--- src/rtl/if_prefetch_if.sv ---
// Bundle of the prefetch stage's two buses: imem read port and the {pc, instr} packet stream.
// The master modport is the prefetch side; the slave modport is memory plus downstream FIFO.
interface if_prefetch_if #(
    parameter int ADDR_WIDTH = 32,
    parameter int DATA_WIDTH = 32
);
    logic                             imem_req;
    logic [ADDR_WIDTH-1:0]            imem_addr;
    logic                             imem_gnt;
    logic                             imem_rvalid;
    logic [DATA_WIDTH-1:0]            imem_rdata;
    logic                             pf_tx_valid;
    logic                             pf_tx_ready;
    logic [ADDR_WIDTH+DATA_WIDTH-1:0] pf_tx_data;

    modport master (
        output imem_req,
        output imem_addr,
        input  imem_gnt,
        input  imem_rvalid,
        input  imem_rdata,
        output pf_tx_valid,
        input  pf_tx_ready,
        output pf_tx_data
    );

    modport slave (
        input  imem_req,
        input  imem_addr,
        output imem_gnt,
        output imem_rvalid,
        output imem_rdata,
        input  pf_tx_valid,
        output pf_tx_ready,
        input  pf_tx_data
    );
endinterface

--- src/rtl/if_prefetch.sv ---
// Instruction prefetch: sequential PC generation, credit-limited imem reads, redirect flush.
// Define PREFETCH_PERF_EN to add the perf_fetch_cnt/perf_stall_cnt/perf_flush_cnt counters.
module if_prefetch #(
    parameter int                    ADDR_WIDTH      = 32,
    parameter int                    DATA_WIDTH      = 32,
    parameter int                    MAX_OUTSTANDING = 2,
    parameter logic [ADDR_WIDTH-1:0] RESET_PC        = '0
) (
    input  logic                  clk,
    input  logic                  rstn,
    input  logic                  fetch_en,
    input  logic                  redirect_valid,
    input  logic [ADDR_WIDTH-1:0] redirect_pc,
`ifdef PREFETCH_PERF_EN
    output logic [31:0]           perf_fetch_cnt,
    output logic [31:0]           perf_stall_cnt,
    output logic [31:0]           perf_flush_cnt,
`endif
    if_prefetch_if.master         bus
);

    localparam int CNT_W = $clog2(MAX_OUTSTANDING + 1);
    localparam int PTR_W = (MAX_OUTSTANDING > 1) ? $clog2(MAX_OUTSTANDING) : 1;
    localparam int PKT_W = ADDR_WIDTH + DATA_WIDTH;
    localparam logic [PTR_W-1:0] PTR_LAST   = PTR_W'(MAX_OUTSTANDING - 1);
    localparam logic [CNT_W:0]   MAX_CREDIT = (CNT_W + 1)'(MAX_OUTSTANDING);

    typedef enum logic {IDLE, RUN} state_t;

    state_t                state;
    logic [ADDR_WIDTH-1:0] pc;
    logic [CNT_W-1:0]      inflight;
    logic [CNT_W-1:0]      discard;
    logic [CNT_W-1:0]      buf_count;
    logic [PTR_W-1:0]      buf_rd, buf_wr;
    logic [PTR_W-1:0]      pcq_rd, pcq_wr;
    logic [ADDR_WIDTH-1:0] pcq     [MAX_OUTSTANDING];
    logic [PKT_W-1:0]      pkt_buf [MAX_OUTSTANDING];

    logic credit_ok, req, granted, rsp, push, pop;

    function automatic logic [PTR_W-1:0] ptr_next(input logic [PTR_W-1:0] p);
        return (p == PTR_LAST) ? '0 : p + PTR_W'(1);
    endfunction

    // Discarded reads still hold credit, so inflight counts them until they return.
    assign credit_ok = ({1'b0, inflight} + {1'b0, buf_count}) < MAX_CREDIT;
    assign req       = (state == RUN) && !redirect_valid && credit_ok;
    assign granted   = req && bus.imem_gnt;
    assign rsp       = bus.imem_rvalid && (inflight != '0);
    assign push      = rsp && !redirect_valid && (discard == '0);
    assign pop       = (buf_count != '0) && bus.pf_tx_ready;

    assign bus.imem_req    = req;
    assign bus.imem_addr   = pc;
    assign bus.pf_tx_valid = (buf_count != '0);
    assign bus.pf_tx_data  = pkt_buf[buf_rd];

    always_ff @(posedge clk or negedge rstn) begin
        if (!rstn) begin
            state     <= IDLE;
            pc        <= RESET_PC;
            inflight  <= '0;
            discard   <= '0;
            buf_count <= '0;
            buf_rd    <= '0;
            buf_wr    <= '0;
            pcq_rd    <= '0;
            pcq_wr    <= '0;
        end else begin
            case (state)
                IDLE: if (fetch_en)  state <= RUN;
                RUN:  if (!fetch_en) state <= IDLE;
            endcase

            inflight <= inflight + CNT_W'(granted) - CNT_W'(rsp);

            if (redirect_valid) begin
                // Every read still unreturned after this edge belongs to the old stream.
                pc        <= redirect_pc & ~ADDR_WIDTH'(3);
                discard   <= inflight - CNT_W'(rsp);
                buf_count <= '0;
                buf_rd    <= '0;
                buf_wr    <= '0;
                pcq_rd    <= '0;
                pcq_wr    <= '0;
            end else begin
                if (granted) begin
                    pc     <= pc + ADDR_WIDTH'(4);
                    pcq_wr <= ptr_next(pcq_wr);
                end
                if (rsp && (discard != '0)) begin
                    discard <= discard - CNT_W'(1);
                end
                if (push) begin
                    buf_wr <= ptr_next(buf_wr);
                    pcq_rd <= ptr_next(pcq_rd);
                end
                if (pop) begin
                    buf_rd <= ptr_next(buf_rd);
                end
                buf_count <= buf_count + CNT_W'(push) - CNT_W'(pop);
            end
        end
    end

    always_ff @(posedge clk) begin
        if (granted) begin
            pcq[pcq_wr] <= pc;
        end
        if (push) begin
            pkt_buf[buf_wr] <= {pcq[pcq_rd], bus.imem_rdata};
        end
    end

`ifdef PREFETCH_PERF_EN
    always_ff @(posedge clk or negedge rstn) begin
        if (!rstn) begin
            perf_fetch_cnt <= '0;
            perf_stall_cnt <= '0;
            perf_flush_cnt <= '0;
        end else begin
            if (pop) begin
                perf_fetch_cnt <= perf_fetch_cnt + 32'd1;
            end
            if (req && !bus.imem_gnt) begin
                perf_stall_cnt <= perf_stall_cnt + 32'd1;
            end
            if (redirect_valid) begin
                perf_flush_cnt <= perf_flush_cnt + 32'd1;
            end
        end
    end
`endif

endmodule

--- src/flat_wrapper.sv ---
// flat-port wrapper written by rule: the top's interface ports become plain ports
module if_prefetch_flat 
#(
    parameter int                    ADDR_WIDTH      = 32,
    parameter int                    DATA_WIDTH      = 32,
    parameter int                    MAX_OUTSTANDING = 2,
    parameter logic [ADDR_WIDTH-1:0] RESET_PC        = '0
)
  (clk, rstn, fetch_en, redirect_valid, redirect_pc, bus_imem_req, bus_imem_addr, bus_imem_gnt, bus_imem_rvalid, bus_imem_rdata, bus_pf_tx_valid, bus_pf_tx_ready, bus_pf_tx_data);
  if_prefetch_if #(.ADDR_WIDTH(ADDR_WIDTH), .DATA_WIDTH(DATA_WIDTH)) bus_i ();
  input  logic clk;
  input  logic rstn;
  input  logic fetch_en;
  input  logic redirect_valid;
  input  logic [ADDR_WIDTH-1:0] redirect_pc;
  output wire logic [$bits(bus_i.imem_req)-1:0] bus_imem_req;
  output wire logic [$bits(bus_i.imem_addr)-1:0] bus_imem_addr;
  input wire logic [$bits(bus_i.imem_gnt)-1:0] bus_imem_gnt;
  input wire logic [$bits(bus_i.imem_rvalid)-1:0] bus_imem_rvalid;
  input wire logic [$bits(bus_i.imem_rdata)-1:0] bus_imem_rdata;
  output wire logic [$bits(bus_i.pf_tx_valid)-1:0] bus_pf_tx_valid;
  input wire logic [$bits(bus_i.pf_tx_ready)-1:0] bus_pf_tx_ready;
  output wire logic [$bits(bus_i.pf_tx_data)-1:0] bus_pf_tx_data;
  assign bus_imem_req = bus_i.imem_req;
  assign bus_imem_addr = bus_i.imem_addr;
  assign bus_i.imem_gnt = bus_imem_gnt;
  assign bus_i.imem_rvalid = bus_imem_rvalid;
  assign bus_i.imem_rdata = bus_imem_rdata;
  assign bus_pf_tx_valid = bus_i.pf_tx_valid;
  assign bus_i.pf_tx_ready = bus_pf_tx_ready;
  assign bus_pf_tx_data = bus_i.pf_tx_data;
  if_prefetch #(.ADDR_WIDTH(ADDR_WIDTH), .DATA_WIDTH(DATA_WIDTH), .MAX_OUTSTANDING(MAX_OUTSTANDING), .RESET_PC(RESET_PC)) u_core (.clk(clk), .rstn(rstn), .fetch_en(fetch_en), .redirect_valid(redirect_valid), .redirect_pc(redirect_pc), .bus(bus_i));
endmodule
--- config.mk ---
export PLATFORM = asap7
export DESIGN_NAME = if_prefetch_flat
export DESIGN_NICKNAME = d
export VERILOG_FILES = /design/src/rtl/if_prefetch_if.sv /design/src/rtl/if_prefetch.sv /design/src/flat_wrapper.sv
export SDC_FILE = /design/constraint.sdc
export NUM_CORES = 1
export LEC_CHECK = 0
export ABC_AREA = 0
export BUFFER_PORTS_ARGS = -buffer_cell BUFx2_ASAP7_75t_R
export CAP_MARGIN = 0
export CORE_UTILIZATION = 30
export CORNER = WC
export CTS_CLUSTER_SIZE = 14
export DETAILED_ROUTE_END_ITERATION = 8
export RECOVER_POWER = 100
export SLEW_MARGIN = 25
export SYNTH_ARGS = -nofsm -noshare
export SYNTH_HDL_FRONTEND = slang
export SYNTH_SLANG_ARGS = --single-unit
export TNS_END_PERCENT = 5
--- constraint.sdc ---
# times in ps, capacitances in fF
create_clock -name clk -period 1320 [get_ports clk]
set_input_delay 264 -clock clk [delete_from_list [all_inputs] [get_ports clk]]
set_output_delay 264 -clock clk [all_outputs]
set_load 5 [all_outputs]
--- asap7_excerpts/config.mk ---
# Excerpt of asap7/config.mk
# A value set with ?= is a default, which the design's own settings replace.
export DONT_USE_CELLS          = *x1p*_ASAP7* *xp*_ASAP7*
export DONT_USE_CELLS          += SDF* ICG*
export MIN_ROUTING_LAYER       ?= M2
export MIN_CLK_ROUTING_LAYER   ?= M4
export MAX_ROUTING_LAYER       ?= M7
--- asap7_excerpts/tech.lef ---
# Excerpt of asap7/lef/asap7_tech_1x_201209.lef
LAYER M2
  TYPE ROUTING ;
  DIRECTION HORIZONTAL ;
  WIDTH 0.018 ;
  PITCH 0.045 0.036 ;
END M2
LAYER M3
  TYPE ROUTING ;
  DIRECTION VERTICAL ;
  PITCH 0.036 ;
  WIDTH 0.018 ;
END M3
LAYER M4
  TYPE ROUTING ;
  DIRECTION HORIZONTAL ;
  PITCH 0.048 ;
  WIDTH 0.024 ;
END M4
LAYER M5
  TYPE ROUTING ;
  DIRECTION VERTICAL ;
  PITCH 0.048 ;
  WIDTH 0.024 ;
END M5
LAYER M6
  TYPE ROUTING ;
  DIRECTION HORIZONTAL ;
  PITCH 0.064 ;
  WIDTH 0.032 ;
END M6
LAYER M7
  TYPE ROUTING ;
  DIRECTION VERTICAL ;
  PITCH 0.064 ;
  WIDTH 0.032 ;
  TYPE ROUTING ;
  DIRECTION VERTICAL ;
END M7
# Excerpt of asap7/lef/asap7sc7p5t_28_R_1x_220121a.lef
SITE asap7sc7p5t
  CLASS CORE ;
  SIZE 0.054 BY 0.270 ;
END asap7sc7p5t
--- asap7_excerpts/setRC.tcl ---
# Excerpt of asap7/setRC.tcl
# Resistance in kohm and capacitance in fF, per um of wire. Final timing uses extracted values instead.
set_layer_rc -layer M2 -resistance 4.62311E-02 -capacitance 1.84542E-01
set_layer_rc -layer M3 -resistance 3.63251E-02 -capacitance 1.53955E-01
set_layer_rc -layer M4 -resistance 2.03083E-02 -capacitance 1.89434E-01
set_layer_rc -layer M5 -resistance 1.93005E-02 -capacitance 1.71593E-01
set_layer_rc -layer M6 -resistance 1.18619E-02 -capacitance 1.76146E-01
set_layer_rc -layer M7 -resistance 1.25311E-02 -capacitance 1.47030E-01
set_wire_rc -signal -resistance 3.23151E-02 -capacitance 1.73323E-01
set_wire_rc -clock -resistance 5.13971E-02 -capacitance 1.44549E-01
--- asap7_excerpts/cells.lib ---
/* Parts of the Liberty data used for synthesis and timing (excerpt, values as in the source). It
   holds, for a selection of cell families, the type with the most instances after synthesis of the
   first run. Some cells of the worst setup path after synthesis of the first run are included.
   Delay tables are given for some arcs of that path. Where several tables fit an arc's edges, the
   slowest sets its delay; tables that set no delay on this path are left out. The other tables are
   samples, cut to their first index points. Units and nominal conditions, the same in each file,
   are given once. Other cells, attributes and tables are omitted. */
/* asap7/lib/NLDM/asap7sc7p5t_AO_RVT_SS_nldm_211120.lib.gz */
library (asap7sc7p5t_AO_RVT_SS_nldm_211120) {
  delay_model : table_lookup;
  capacitive_load_unit (1,ff);
  leakage_power_unit : "1pW";
  time_unit : "1ps";
  voltage_unit : "1V";
  nom_temperature : 100;
  nom_voltage : 0.63;
  operating_conditions (PVT_0P63V_100C) {
    process : 1;
    temperature : 100;
    voltage : 0.63;
  }
  cell (AO21x1_ASAP7_75t_R) {
    area : 0.08748;
    leakage_power () {
      value : 1595.57;
    }
    pin (Y) {
      direction : output;
      function : "(A1 * A2) + (B)";
      max_capacitance : 46.08;
    }
    pin (A1) {
      direction : input;
      capacitance : 0.514506;
    }
    pin (A2) {
      direction : input;
      capacitance : 0.528252;
    }
    pin (B) {
      direction : input;
      capacitance : 0.529141;
    }
  }
}
/* asap7/lib/NLDM/asap7sc7p5t_INVBUF_RVT_SS_nldm_220122.lib.gz */
library (asap7sc7p5t_INVBUF_RVT_SS_nldm_211120) {
  lu_table_template (delay_template_7x7_x1) {
    variable_1 : input_net_transition;
    variable_2 : total_output_net_capacitance;
  }
  cell (BUFx2_ASAP7_75t_R) {
    area : 0.0729;
    pin (Y) {
      direction : output;
      function : "A";
      max_capacitance : 92.16;
      timing () {
        related_pin : "A";
        timing_sense : positive_unate;
        timing_type : combinational;
        cell_fall (delay_template_7x7_x1) {
          index_1 ("5, 10, 20, 40, 80, 160, 320");
          index_2 ("1.44, 2.88, 5.76, 11.52, 23.04, 46.08, 92.16");
          values ( \
            "27.6902, 32.3373, 40.2369, 54.6986, 82.7959, 138.678, 250.223", \
            "29.3422, 33.9744, 41.8852, 56.3616, 84.4575, 140.361, 251.908", \
            "32.9584, 37.607, 45.5072, 60.0092, 88.1342, 144.035, 255.588", \
            "39.9892, 44.6455, 52.5143, 66.8659, 94.9252, 150.788, 262.339", \
            "51.0861, 56.051, 64.2226, 78.8034, 106.827, 162.144, 273.686", \
            "65.5947, 71.0918, 79.6918, 94.6481, 122.853, 178.479, 288.892", \
            "84.2326, 90.3932, 99.7744, 115.247, 143.56, 199.475, 310.949" \
          );
        }
      }
    }
    pin (A) {
      direction : input;
      capacitance : 0.5065;
    }
  }
  cell (INVx1_ASAP7_75t_R) {
    area : 0.04374;
    leakage_power () {
      value : 707.158;
    }
    pin (Y) {
      direction : output;
      function : "!A";
      max_capacitance : 46.08;
    }
    pin (A) {
      direction : input;
      capacitance : 0.578766;
    }
  }
}
/* asap7/lib/NLDM/asap7sc7p5t_OA_RVT_SS_nldm_211120.lib.gz */
library (asap7sc7p5t_OA_RVT_SS_nldm_211120) {
  lu_table_template (delay_template_7x7_x1) {
    variable_1 : input_net_transition;
    variable_2 : total_output_net_capacitance;
  }
  power_lut_template (power_template_7x7_x1) {
    variable_1 : input_transition_time;
    variable_2 : total_output_net_capacitance;
  }
  cell (OA211x2_ASAP7_75t_R) {
    area : 0.11664;
    pin (Y) {
      direction : output;
      function : "(A1 * B * C) + (A2 * B * C)";
      max_capacitance : 92.16;
      timing () {
        related_pin : "C";
        timing_sense : positive_unate;
        timing_type : combinational;
        when : "(A1 * A2 * B)";
        cell_fall (delay_template_7x7_x1) {
          index_1 ("5, 10, 20, 40, 80, 160, 320");
          index_2 ("1.44, 2.88, 5.76, 11.52, 23.04, 46.08, 92.16");
          values ( \
            "55.3076, 61.622, 71.4805, 87.7391, 116.997, 173.55, 285.534", \
            "56.8892, 63.1709, 73.0247, 89.2667, 118.586, 175.052, 287.016", \
            "60.2558, 66.5479, 76.3532, 92.6877, 122.004, 178.452, 290.452", \
            "67.6786, 73.9354, 83.786, 100.105, 129.462, 185.945, 297.911", \
            "82.7357, 88.9136, 98.7675, 115.105, 144.441, 200.895, 312.886", \
            "109.168, 115.834, 126.065, 142.508, 171.878, 228.248, 340.224", \
            "146.833, 154.321, 165.662, 183.218, 213.314, 269.73, 381.673" \
          );
        }
      }
    }
    pin (A1) {
      direction : input;
      capacitance : 0.452518;
    }
    pin (A2) {
      direction : input;
      capacitance : 0.481403;
    }
    pin (B) {
      direction : input;
      capacitance : 0.364942;
    }
    pin (C) {
      direction : input;
      capacitance : 0.375156;
    }
  }
  cell (OA21x2_ASAP7_75t_R) {
    area : 0.10206;
    leakage_power () {
      value : 2495.68;
    }
    pin (Y) {
      direction : output;
      function : "(A1 * B) + (A2 * B)";
      max_capacitance : 92.16;
      internal_power () {
        related_pin : "B";
        when : "(!A1 * A2)";
        rise_power (power_template_7x7_x1) {
          index_1 ("5, 10, 20");
          index_2 ("1.44, 2.88, 5.76");
          values ( \
            "0.137654, 0.143701, 0.149335", \
            "0.135728, 0.141562, 0.147293", \
            "0.132475, 0.137758, 0.143481" \
          );
        }
      }
    }
    pin (A1) {
      direction : input;
      capacitance : 0.513005;
    }
    pin (A2) {
      direction : input;
      capacitance : 0.542924;
    }
    pin (B) {
      direction : input;
      capacitance : 0.531608;
    }
  }
}
/* asap7/lib/NLDM/asap7sc7p5t_SEQ_RVT_SS_nldm_220123.lib */
library (asap7sc7p5t_SEQ_RVT_SS_nldm_220123) {
  power_lut_template (passive_power_template_7x1) {
    variable_1 : input_transition_time;
  }
  cell (DFFHQNx1_ASAP7_75t_R) {
    area : 0.2916;
    leakage_power () {
      value : 3148.24;
    }
    pin (QN) {
      direction : output;
      function : "IQN";
      max_capacitance : 46.08;
    }
    pin (CLK) {
      direction : input;
      capacitance : 0.446638;
      internal_power () {
        when : "(!D * !QN)";
        fall_power (passive_power_template_7x1) {
          index_1 ("5, 10");
          values ( \
            "0.451302, 0.449199" \
          );
        }
      }
    }
    pin (D) {
      direction : input;
      capacitance : 0.524726;
    }
    ff (IQN,IQNN) {
      clocked_on : "CLK";
      next_state : "!D";
    }
  }
}
/* asap7/lib/NLDM/asap7sc7p5t_SIMPLE_RVT_SS_nldm_211120.lib.gz */
library (asap7sc7p5t_SIMPLE_RVT_SS_nldm_211120) {
  lu_table_template (delay_template_7x7_x1) {
    variable_1 : input_net_transition;
    variable_2 : total_output_net_capacitance;
  }
  cell (NAND2x1_ASAP7_75t_R) {
    area : 0.08748;
    leakage_power () {
      value : 1019.9;
    }
    pin (Y) {
      direction : output;
      function : "(!A) + (!B)";
      max_capacitance : 46.08;
    }
    pin (A) {
      direction : input;
      capacitance : 0.924899;
    }
    pin (B) {
      direction : input;
      capacitance : 0.924444;
    }
  }
  cell (NOR2x1_ASAP7_75t_R) {
    area : 0.08748;
    pin (Y) {
      direction : output;
      function : "(!A * !B)";
      max_capacitance : 46.08;
      timing () {
        related_pin : "B";
        timing_sense : negative_unate;
        timing_type : combinational;
        cell_fall (delay_template_7x7_x1) {
          index_1 ("5, 10, 20, 40, 80, 160, 320");
          index_2 ("0.72, 1.44, 2.88, 5.76, 11.52, 23.04, 46.08");
          values ( \
            "10.1934, 13.9223, 20.9734, 34.9962, 62.8774, 118.555, 229.875", \
            "11.8605, 15.5936, 22.746, 36.7519, 64.6009, 120.45, 231.687", \
            "15.4593, 19.281, 26.4083, 40.5106, 68.3756, 124.102, 235.211", \
            "20.5977, 25.8017, 33.9297, 48.0459, 75.9674, 131.651, 242.712", \
            "27.8939, 35.2207, 46.3748, 63.4005, 91.3216, 146.939, 257.706", \
            "38.4387, 48.4326, 64.1508, 87.6635, 122.453, 178.686, 287.481", \
            "53.7454, 67.3051, 89.0294, 120.683, 169.392, 239.551, 352.34" \
          );
        }
      }
    }
    pin (A) {
      direction : input;
      capacitance : 0.940205;
    }
    pin (B) {
      direction : input;
      capacitance : 0.955654;
    }
  }
}
## After elaboration in Yosys (flattened, before gate mapping)

Memories as Yosys holds them, arrays and structs flattened.
Index checks and enable logic that the tools add are counted.

- Output and inout port bits: 98
- Memories kept: 2
- Memory bits (writable): 192
- Input port bits: 71
- Bits in registers: 43
- Word-level logic and storage cells: 63

- $add $sub $neg: 12
- Mux-type cells: 22
- Magnitude comparators: 1
- Reductions and logical operators: 17

Memories:

| memory | words | bits a word | rd ports | clocked after memory_dff | wr ports | line | text |
|---|---|---|---|---|---|---|---|
| u_core.pkt_buf | 2 | 64 | 1 | 0 | 1 | if_prefetch.sv:38 | `logic [PKT_W-1:0] pkt_buf [MAX_OUTSTANDING];` |
| u_core.pcq | 2 | 32 | 1 | 0 | 1 | if_prefetch.sv:37 | `logic [ADDR_WIDTH-1:0] pcq [MAX_OUTSTANDING];` |

Operator list:

| cell | count |
|---|---|
| $mux W32 | 2 |
| $add A32 B3 Y32 const B | 1 |
| $mux W1 | 17 |
| $reduce_bool A2 Y1 | 7 |
| $logic_and A1 B1 Y1 | 8 |
| $mux W2 | 3 |
| $sub A2 B1 Y2 | 3 |
| $add A1 B1 Y1 const B | 4 |
| $add A2 B1 Y2 | 2 |
| $add A2 B2 Y3 | 1 |
| $lt A3 B2 Y1 const B | 1 |
| $logic_not A2 Y1 | 1 |
| $sub A2 B1 Y2 const B | 1 |
| $logic_not A1 Y1 | 1 |

## Logic depth before layout (Yosys ltp)

Gate-level depths: netlist of the first run.

- Word-level depth: 7
- Depth in mapped cells: 8
- Depth with buffers taken out: 5

## Least setup slack after synthesis of the first run

No wires, ideal clock.

- Path type: input-to-output
- Start point: input redirect_valid
- End point: output bus_imem_req
- Slack: 672.2 ps
- Data arrival time: 383.8 ps
- Path buffers: 1
- Stages on the path: 3
- Required time: 1,056.0 ps
- Path through: NOR2x1 -> OA211x2 -> BUFx2

- Longest elaborated chain between the ends: 3

RTL lines:

| element | line | text |
|---|---|---|
| start: declaration | flat_wrapper.sv:14 | `input logic redirect_valid;` |
| $logic_not A1 Y1 | if_prefetch.sv:48 | `assign req = (state == RUN) && !redirect_valid && credit_ok;` |
| $logic_and A1 B1 Y1 (2 in series) | if_prefetch.sv:48 |  |
| end: declaration | flat_wrapper.sv:16 | `output wire logic [$bits(bus_i.imem_req)-1:0] bus_imem_req;` |

No other way between the ends.

## Worst setup path after layout of the first run

- Start point: register u_core.buf_rd
- End point: output bus_pf_tx_data[44]

- Longest elaborated chain between the ends: 1

RTL lines:

| element | line | text |
|---|---|---|
| start: declaration | if_prefetch.sv:35 | `logic [PTR_W-1:0] buf_rd, buf_wr;` |
| start signal: assignment | if_prefetch.sv:100 | `buf_rd <= ptr_next(buf_rd);` |
| $mem_v2 Z2 W64 | -- |  |
| end: declaration | flat_wrapper.sv:23 | `output wire logic [$bits(bus_i.pf_tx_data)-1:0] bus_pf_tx_data;` |

No other way between the ends.

## Cells and area after synthesis of the first run, for the excerpt's cell types

Instances and area:

| library cell | count | area (um^2) |
|---|---|---|
| OA21x2 | 189 | 19.289 |
| DFFHQNx1 | 184 | 53.654 |
| NAND2x1 | 162 | 14.172 |
| INVx1 | 143 | 6.255 |
| AO21x1 | 133 | 11.635 |
| BUFx2 | 88 | 6.415 |
| NOR2x1 | 48 | 4.199 |
| OA211x2 | 7 | 0.816 |
| types not in the excerpt (23) | 256 | 36.989 |
| all cells | 1,210 | 153.425 |

## Slew, load and delay along the worst setup path after synthesis of the first run

No wires, ideal clock.

- Path type: input-to-output
- Input arrival: 264.0 ps

Arcs:

| library cell | timing arc | edge in and out | slew at the input (ps) | load (fF) | arc delay (ps) |
|---|---|---|---|---|---|
| NOR2x1 | B -> Y | rise -> fall | 0.0 | 2.00 | 14.9 |
| OA211x2 | C -> Y | fall -> fall | 31.3 | 0.51 | 60.4 |
| BUFx2 | A -> Y | fall -> fall | 19.7 | 5.43 | 44.5 |

- Data arrival time: 383.8 ps
- Required time: 1,056.0 ps
- Slack: 672.2 ps

==> out/results.tsv, run 1 <==
stage	metric	value	unit
run_status	status	finished, violations left	
run_status	violations	slew limit	
power	power_density	3650	nW/um2
global_routing	grt_usage	6.69	%
worst_setup_path	cp_top_family	buffers and inverters	
worst_setup_path	crit_path_cell_trace	BUFx2 -> BUFx2 -> BUFx2 -> OA21x2 -> BUFx2	
worst_setup_path	worstSetupStartpointType	flip-flop	
placed_design	dp.cells	1512	
worst_hold_path	hold_path.class	flip-flop to flip-flop	
clock_network	clk_path_buf_depth	3	
die	dieArea	606	um2
placed_design	hpwl	2380	um
logic_synthesis	synth_area_leaders	DFFHQNx1 (35%), OA21x2 (13%), DFFASRHQNx1 (10%), NAND2x1 (9.2%), AO21x1 (7.6%)	
power	p_leak	1930	nW
routing	wl	3480	um
routing	m2Wirelength	1470	um
clock_network	cts_tree	done	
logic_synthesis	synth.top_cell.area_share	35.0	%
logic_synthesis	yosysUniqueCellTypes	31	
logic_synthesis	ys_warn_count	1	
sta	hold_viol_final	0	
placed_design	io_buffers	162	
worst_setup_path	cpMaxStageDelayCell	BUFx2	
die	io_pins	169	
layout	area.growth.synth_to_final	13.7	%
worst_setup_path	reg2reg_depth	7	
worst_setup_path	critPathArrivalTime	729	ps
clock_network	cts_setup_buffers	0	
routing	drt_iter0_drc	199	
routing	via_per_inst	7.02	
clock_network	clk_latency	126	ps
clock_network	htree_levels	1	
clock_network	cts_resized	0	
worst_setup_path	crit_cells	5	
logic_synthesis	ys.flop_type	DFFHQNx1	
worst_setup_path	slowest_delay	155	ps
die	rows	83	
layout	fin_cells	1544	
layout	mostFrequentLayoutCell	BUFx2	
layout	drive_gt1_share	32.8	%
worst_setup_path	cp_max_fo	36	
routing	m4WireLength	362	um
clock_network	numCtsBuffers	20	
worst_hold_path	hold_path_depth	2	
global_routing	first_global_vias	9796	
logic_synthesis	yosys.area.top_type	DFFHQNx1	
worst_setup_path	path_common_cell	BUFx2	
worst_setup_path	reg2reg_slack	569	ps
clock_network	cts_hold_buf	0	
routing	via_count	10800	
logic_synthesis	synth_cells	1210	
worst_setup_path	critPathRequiredTime	1056	ps
logic_synthesis	avgSynthCellArea	0.127	um2
clock_network	clkSlewWorstSetupHoldPaths	18	ps
die	die_w	24.6	um
sta	final_max_slew_viol_count	68	
global_routing	overflow	0	
logic_synthesis	synth_seq_cells	225	
placed_design	gp_congestion	0.536	
sta	layout_setup_ws	327	ps
sta	worst_pin_slew	404	ps
routing	drtAntennaViolNets	0	
routing	m3WireLength	1560	um
global_routing	grt_max_degree	71	
routing	wl_per_cell	2.25	um
clock_network	clock_sinks	225	
placed_design	place_ws	526	ps
sta	finalCritPeriodShare	75.2	%
logic_synthesis	yosysSeqAreaShare	45.1	%
sta	finalSetupViolations	0	
layout	stdcell_area	174	um2
worst_setup_path	path_class	flip-flop to primary output	
global_routing	grt_first_pass_wirelength	5290	um
sta	clock_skew	13.8	ps
sta	relSlewSlack	-26.4	%
die	die_h	24.6	um
logic_synthesis	synthArstFlopShare	18.2	%
die	coreArea	506	um2
sta	fin_tns_setup	0	ps
die	initial_core_util	30.3	%
worst_setup_path	crit_buf_inv	4	
sta	hold_ws	96.6	ps
sta	max_freq	1010	MHz
layout	n_antenna_cell	0	
placed_design	placed_area	167	um2
worst_setup_path	worst_setup_path_end_kind	primary output	
logic_synthesis	synth_area	153	um2
routing	drc	0	
job	cap_viol_max_count	0	
sta	rsz0062_at_grt	no	
power	ir_drop	1.51	mV
layout	final_nets	1443	
routing	dr.pass1.iters	3	
layout	mostFrequentLayoutCells	BUFx2 (191), OA21x2 (189), DFFHQNx1 (184)	
clock_network	root_buffer	BUFx8	
sta	period_minus_slack	993	ps
## flip-flops by register name (all words and copies together) (netlist names)
name and count:
u_core.bus.imem_addr 30, u_core.discard 2, u_core.pcq_wr 1, u_core.buf_rd 1
u_core.buf_count 2, u_core.pkt_buf 124, u_core.pcq 60, u_core.state 1
u_core.inflight 2, u_core.buf_wr 1, u_core.pcq_rd 1
## worst paths after layout
check,from,to
max,u_core.buf_rd,bus_pf_tx_data[44]
min,u_core.pkt_buf[1][8],u_core.pkt_buf[1][8]
max reg2reg,u_core.inflight[0],u_core.pkt_buf[0][51]
min reg2reg,u_core.pkt_buf[1][8],u_core.pkt_buf[1][8]
max in group asynchronous,rstn,u_core.bus.imem_addr[6]
min in group asynchronous,rstn,u_core.buf_count[0]
## per-stage QoR
step	utilization, %	power, mW
2_1_floorplan	-	0.451
3_3_place_gp	32.9	0.497
3_5_place_dp	33.1	0.499
4_1_cts	34.5	0.641
5_1_grt	34.5	0.659
6_report	34.5	0.636
## synthesized netlist by cell type, types with 11 or more instances
master / instances
OR3x1: 49
NOR2x1: 48
NAND2x1: 162
OA21x2: 189
AND3x1: 66
INVx1: 143
DFFHQNx1: 184
BUFx2: 88
DFFASRHQNx1: 41
AO21x1: 133
OR2x2: 11
AO32x1: 12
AND2x2: 17
OR4x1: 18
## worst reg2reg max path, stage delays in order (launching register included)
cell	delay [ps]
DFFASRHQNx1	131
NAND2x1	42
AND5x1	73
BUFx2	192
NAND2x1	52
BUFx2	125
NAND2x1	67
OA21x2	40
## layer usage
metal / part of all wire (%) / GRT usage, %
M5: 2.5 / 1.28
M3: 45 / 12.7
M2: 42 / 16.5
M6: 0 / 0
M7: 0 / 0
M4: 10 / 2.24
## kinds of logic (layout without fill, tap and decap cells)
group	Yosys count	after routing	share of synthesized area (%)
flops	225	225	45.1
simple gates	384	384	22.4
other cells	2	45	0.0570
compound gates	360	360	23.5
xor+xnor	3	3	0.314
buf+inv	236	361	8.62
## power breakdown
group / switching [mW] / internal, mW / leakage [nW]
Sequential: 0.0298 / 0.236 / 646
Clock: 0.0598 / 0.0833 / 147
Combinational: 0.115 / 0.110 / 1130
Total: 0.205 / 0.429 / 1930
## cell type report
type / instances / area, um2
tie: 45 / 1.97
fill: 2437 / 331
multi-input combinational: 747 / 70.9
tap: 166 / 4.84
clock inverter: 1 / 0.321
inverter: 143 / 6.28
clock buffer: 27 / 6.78
sequential: 225 / 69.2
timing repair buffer: 190 / 14.1
Power figures use the tool's default switching activity.
==> run 2: changes to the inputs <==
clock period = 850 ps   (was 1320 ps; I/O delays follow)
==> out/results.tsv, run 2 (synthesis gave the netlist of run 1 again) <==
stage	metric	value	unit	change
die	die_w	24.6	um	unchanged
global_routing	grt.busiest_layer	M2		
run_status	status	finished, violations left		
power	p_leak	1910	nW	-1.0%
routing	wl_per_cell	2.23	um	-0.86%
global_routing	grt_first_pass_wirelength	5270	um	-0.28%
worst_setup_path	timing.rr.start	u_core.inflight[0]		
global_routing	grt_usage	6.66	%	-0.023 points
layout	mostFrequentLayoutCell	OA21x2		
sta	layout_setup_ws	139	ps	-188 ps
placed_design	gp_congestion	0.531		-0.99%
sta	final_max_slew_viol_count	61		-10%
sta	fin_tns_setup	0	ps	unchanged
global_routing	overflow	0		unchanged
sta	worst_pin_slew	418	ps	+13.5 ps
layout	post-route-util	34.4	%	-0.10 points
sta	relSlewSlack	-30.6	%	-4.2 points
clock_network	clock_sinks	225		unchanged
clock_network	cts_tree	done		
global_routing	use_m2	16.4	%	-0.060 points
sta	period_minus_slack	711	ps	
worst_setup_path	reg2reg_to	u_core.pkt_buf[0][19]		
layout	final_nets	1436		-0.49%
die	initial_core_util	30.3	%	unchanged
sta	hold_viol_final	0		unchanged
clock_network	cts_setup_buffers	0		unchanged
worst_setup_path	critPathRequiredTime	680	ps	-376 ps
worst_setup_path	reg2reg_slack	242	ps	-327 ps
layout	largest_register_ffs	124		unchanged
worst_setup_path	critPathArrivalTime	541	ps	-188 ps
power	ir_drop	2.46	mV	+63%
worst_hold_path	hold_end	u_core.state		
global_routing	m3_usage	12.7	%	-0.020 points
layout	area.growth.synth_to_final	13.4	%	
die	rows	83		unchanged
clock_network	cts_resized	0		unchanged
placed_design	hpwl	2360	um	-0.95%
sta	clock_skew	13.0	ps	-0.769 ps
clock_network	clk_path_buf_depth	3		unchanged
die	io_pins	169		unchanged
sta	finalCritPeriodShare	83.7	%	
sta	max_freq	1410	MHz	
die	coreArea	506	um2	unchanged
layout	fin_cells	1539		-0.32%
clock_network	clk_latency	126	ps	about the same
global_routing	first_global_vias	9756		-0.41%
job	cap_viol_max_count	0		unchanged
worst_setup_path	cp_max_fo	52		+44%
layout	n_antenna_cell	0		unchanged
global_routing	grt_max_degree	65		-8.5%
layout	drive_gt1_share	32.5	%	-0.32 points
placed_design	place_ws	253	ps	-273 ps
layout	mostFrequentLayoutCells	OA21x2 (189), BUFx2 (185), DFFHQNx1 (184)		
clock_network	numCtsBuffers	20		unchanged
routing	drtAntennaViolNets	0		unchanged
routing	via_per_inst	6.99		-0.45%
worst_setup_path	reg2reg_depth	6		-1
layout	top_register	u_core.pkt_buf		
clock_network	htree_levels	1		unchanged
worst_setup_path	path_class	flip-flop to primary output		
routing	drt_iter0_drc	217		+9.0%
worst_setup_path	worstSetupStartpointType	flip-flop		
clock_network	clkSlewWorstSetupHoldPaths	18	ps	about the same
global_routing	grtUsagem4	2.25	%	+0.013 points
die	die_h	24.6	um	unchanged
routing	wl	3430	um	-1.2%
sta	rsz0062_at_grt	no		
clock_network	root_buffer	BUFx8		
worst_hold_path	hold_path.class	input pin to flip-flop		
routing	drc	0		unchanged
worst_setup_path	worst_setup_path_end_kind	primary output		
routing	via_count	10800		-0.77%
run_status	violations	slew limit		
placed_design	dp.cells	1509		-0.20%
worst_hold_path	hold_path_depth	1		-1
power	power_density	5670	nW/um2	+55%
clock_network	cts_hold_buf	0		unchanged
worst_hold_path	min-delay-start	fetch_en		
routing	dr.pass1.iters	3		unchanged
placed_design	io_buffers	162		unchanged
sta	finalSetupViolations	0		unchanged
die	dieArea	606	um2	unchanged
[run 2: cell types whose count changed in the layout (fill, tap and decap cells not counted), sizes merged]
cell,before,now
BUF,217,211
INV,143,144
[run 2: worst max-delay path, cell delays in order, from the launching register on]
cell and delay, ps:
DFFASRHQNx1 153, BUFx5 105, NAND2x1 45, OA21x2 40, BUFx2 43
[run 2: worst max path at each step]
stage                                        from                  endpoint  slack [ps]  depth (start not counted)
after floorplan           u_core.bus.imem_addr[2]  u_core.bus.imem_addr[24]         358                          7
after global placement             redirect_valid     u_core.pkt_buf[0][26]         258                          7
after detailed placement           redirect_valid     u_core.pkt_buf[0][26]         253                          7
after CTS                           u_core.buf_rd         bus_pf_tx_data[1]         143                          4
after global routing                u_core.buf_rd        bus_pf_tx_data[16]         116                          4
final                               u_core.buf_rd        bus_pf_tx_data[19]         139                          4
[run 2: final cells by class]
type / instances / area [um2]
fillers: 2408 / 332
multi-input cells: 747 / 70.9
flip-flops and latches: 225 / 69.2
repair buffers: 183 / 13.5
clock buffers: 28 / 6.81
inverters: 143 / 6.28
well taps: 166 / 4.84
tie cells: 45 / 1.97
clock inverters: 2 / 0.365
[run 2: layer usage]
layer | vias to the layer above | wire length [um]
M1 | 4274 | -
M2 | 5836 | 1460
M3 | 553 | 1560
M4 | 94 | 332
M5 | 0 | 82
M6 | 0 | 0
M7 | - | 0
[run 2: report_power, final]
group          leakage, nW  switching, mW  internal [mW]
Sequential             646         0.0458          0.366
Combinational         1110          0.179          0.171
Clock                  147         0.0927          0.130
[run 2: stage by stage]
step / total power, mW / instance area [um2] / hold WS, ps
after floorplan: 0.700 / 155 / 94.4
after global placement: 0.771 / 167 / 96.2
after detailed placement: 0.773 / 167 / 96.1
after CTS: 0.995 / 174 / 39.4
after global routing: 1.02 / 174 / 36.8
final: 0.986 / 174 / 45.4
==> run 3: changes to the inputs <==
clock period = 690 ps   (was 850 ps; I/O delays follow)
==> out/results.tsv, run 3 (synthesis gave the netlist of run 1 again) <==
stage	metric	value	unit	change
layout	mostFrequentLayoutCells	BUFx2 (194), OA21x2 (189), DFFHQNx1 (184)		
routing	drc	0		unchanged
global_routing	grt_max_degree	63		-3.1%
layout	largest_register_ffs	124		unchanged
routing	wl	3460	um	+0.87%
worst_hold_path	hold_path.class	input pin to flip-flop		
clock_network	htree_levels	1		unchanged
layout	top_register	u_core.pkt_buf		
sta	layout_setup_ws	51.6	ps	-87.4 ps
clock_network	cts_hold_buf	0		unchanged
routing	drt_iter0_drc	270		+24%
global_routing	overflow	0		unchanged
power	p_sw	391	uW	+23%
power	p_leak	1970	nW	+3.3%
power	seqPwrFrac	41.1	%	-0.7 points
die	io_pins	169		unchanged
clock_network	cts_tree	done		
power	p_int	843	uW	+26%
placed_design	placed_area	169	um2	+1.1%
clock_network	clock_sinks	225		unchanged
worst_setup_path	critPathArrivalTime	500	ps	-41 ps
layout	mostFrequentLayoutCell	BUFx2		
routing	drtAntennaViolNets	0		unchanged
layout	area.growth.synth_to_final	14.7	%	
sta	hold_viol_final	0		unchanged
clock_network	root_buffer	BUFx8		
clock_network	cts_setup_buffers	0		unchanged
routing	via_per_inst	6.99		about the same
sta	hold_ws	14.3	ps	-31.1 ps
sta	rsz0062_at_grt	no		
clock_network	clk_path_buf_depth	3		unchanged
placed_design	io_buffers	162		unchanged
placed_design	gp_congestion	0.540		+1.6%
die	rows	83		unchanged
clock_network	cts_resized	0		unchanged
worst_setup_path	critPathRequiredTime	552	ps	-128 ps
routing	dr.pass1.iters	4		+1
layout	drive_gt1_share	33.3	%	+0.80 points
global_routing	grt_first_pass_wirelength	5300	um	+0.53%
global_routing	first_global_vias	9868		+1.1%
die	die_w	24.6	um	unchanged
clock_network	clkSlewWorstSetupHoldPaths	19	ps	about the same
clock_network	clk_latency	124	ps	about the same
sta	fin_tns_setup	0	ps	unchanged
sta	max_freq	1570	MHz	
sta	period_minus_slack	638	ps	
job	cap_viol_max_count	0		unchanged
layout	n_antenna_cell	0		unchanged
sta	worst_pin_slew	418	ps	-0.238 ps
sta	clock_skew	11.3	ps	-1.76 ps
die	initial_core_util	30.3	%	unchanged
power	pwr-share-comb	35.1	%	-0.5 points
power	ir_drop	2.83	mV	+15%
worst_setup_path	path_class	flip-flop to primary output		
die	dieArea	606	um2	unchanged
worst_setup_path	worst_setup_path_end_kind	primary output		
routing	m4WireLength	341	um	+2.7%
routing	m2Wirelength	1470	um	+0.68%
clock_network	numCtsBuffers	20		unchanged
routing	wl_per_cell	2.23	um	-0.10%
sta	relSlewSlack	-30.6	%	+0.074 points
routing	m3WireLength	1570	um	+0.64%
placed_design	hpwl	2430	um	+3.0%
sta	finalCritPeriodShare	92.5	%	
power	clockPowerShare	23.8	%	+1.2 points
power	power_density	7030	nW/um2	+24%
routing	via_count	10900		+1.1%
layout	final_nets	1451		+1.0%
run_status	status	finished, violations left		
power	power	1.24	mW	+25%
worst_setup_path	worstSetupStartpointType	flip-flop		
die	coreArea	506	um2	unchanged
worst_setup_path	cp_max_fo	17		-67%
run_status	violations	slew limit		
global_routing	grt_usage	6.68	%	+0.019 points
die	die_h	24.6	um	unchanged
placed_design	place_ws	139	ps	-114 ps
sta	final_max_slew_viol_count	61		unchanged
sta	finalSetupViolations	0		unchanged
layout	stdcell_area	176	um2	+1.2%
power	power.share.switching	31.6	%	-0.53 points
[run 3: cell count changes in the layout (fill, tap and decap cells not counted), sizes merged]
cell     before  now
BUF         211  227
CKINVDC       1    0
[run 3: area by class of cell]
type                    instances  area (um2)
clock buffers                  29        7.61
clock inverters                 1      0.0729
fillers                      2453         330
inverters                     143        6.28
multi-input cells             747        70.9
flip-flops and latches        225        69.2
well taps                     166        4.84
tie cells                      45        1.97
repair buffers                198        15.1
[run 3: final timing paths]
kind                                       startpoint                       end  slack [ps]  cells after the start
worst max-delay path                    u_core.buf_rd         bus_pf_tx_data[9]          52                      4
worst min-delay path                         fetch_en              u_core.state          14                      1
worst max register to register    u_core.buf_count[0]          u_core.pcq[0][8]         104                      5
worst min register to register  u_core.pkt_buf[1][38]     u_core.pkt_buf[1][38]          97                      2
max in group asynchronous                        rstn  u_core.bus.imem_addr[19]         484                      2
min in group asynchronous                        rstn       u_core.buf_count[0]          48                      1
[run 3: power by group through the flow]
stage	combinational, mW	sequential [mW]	clock (mW)
final	0.434	0.508	0.295
after CTS	0.440	0.508	0.299
after detailed placement	0.438	0.516	0
after floorplan	0.351	0.510	0
after global routing	0.458	0.513	0.309
after global placement	0.435	0.516	0
[run 3: per-layer routing]
metal | share of wire, % | GRT usage (%)
M7 | 0 | 0
M6 | 0 | 0
M5 | 2.4 | 1.17
M4 | 9.8 | 2.28
M3 | 45 | 12.7
M2 | 42 | 16.6
[run 3: metrics by stage]
step | cells | utilization (%)
final | 1554 | 34.8
after global routing | 1554 | 34.8
after CTS | 1554 | 34.9
after detailed placement | 1524 | 33.4
after global placement | 1520 | 33.2
after floorplan | 1253 | -
[run 3: worst max-delay path: stages (launching register included)]
cell	delay (ps)
DFFASRHQNx1	156
BUFx2	96
NAND2x1	38
OA21x2	37
BUFx2	42
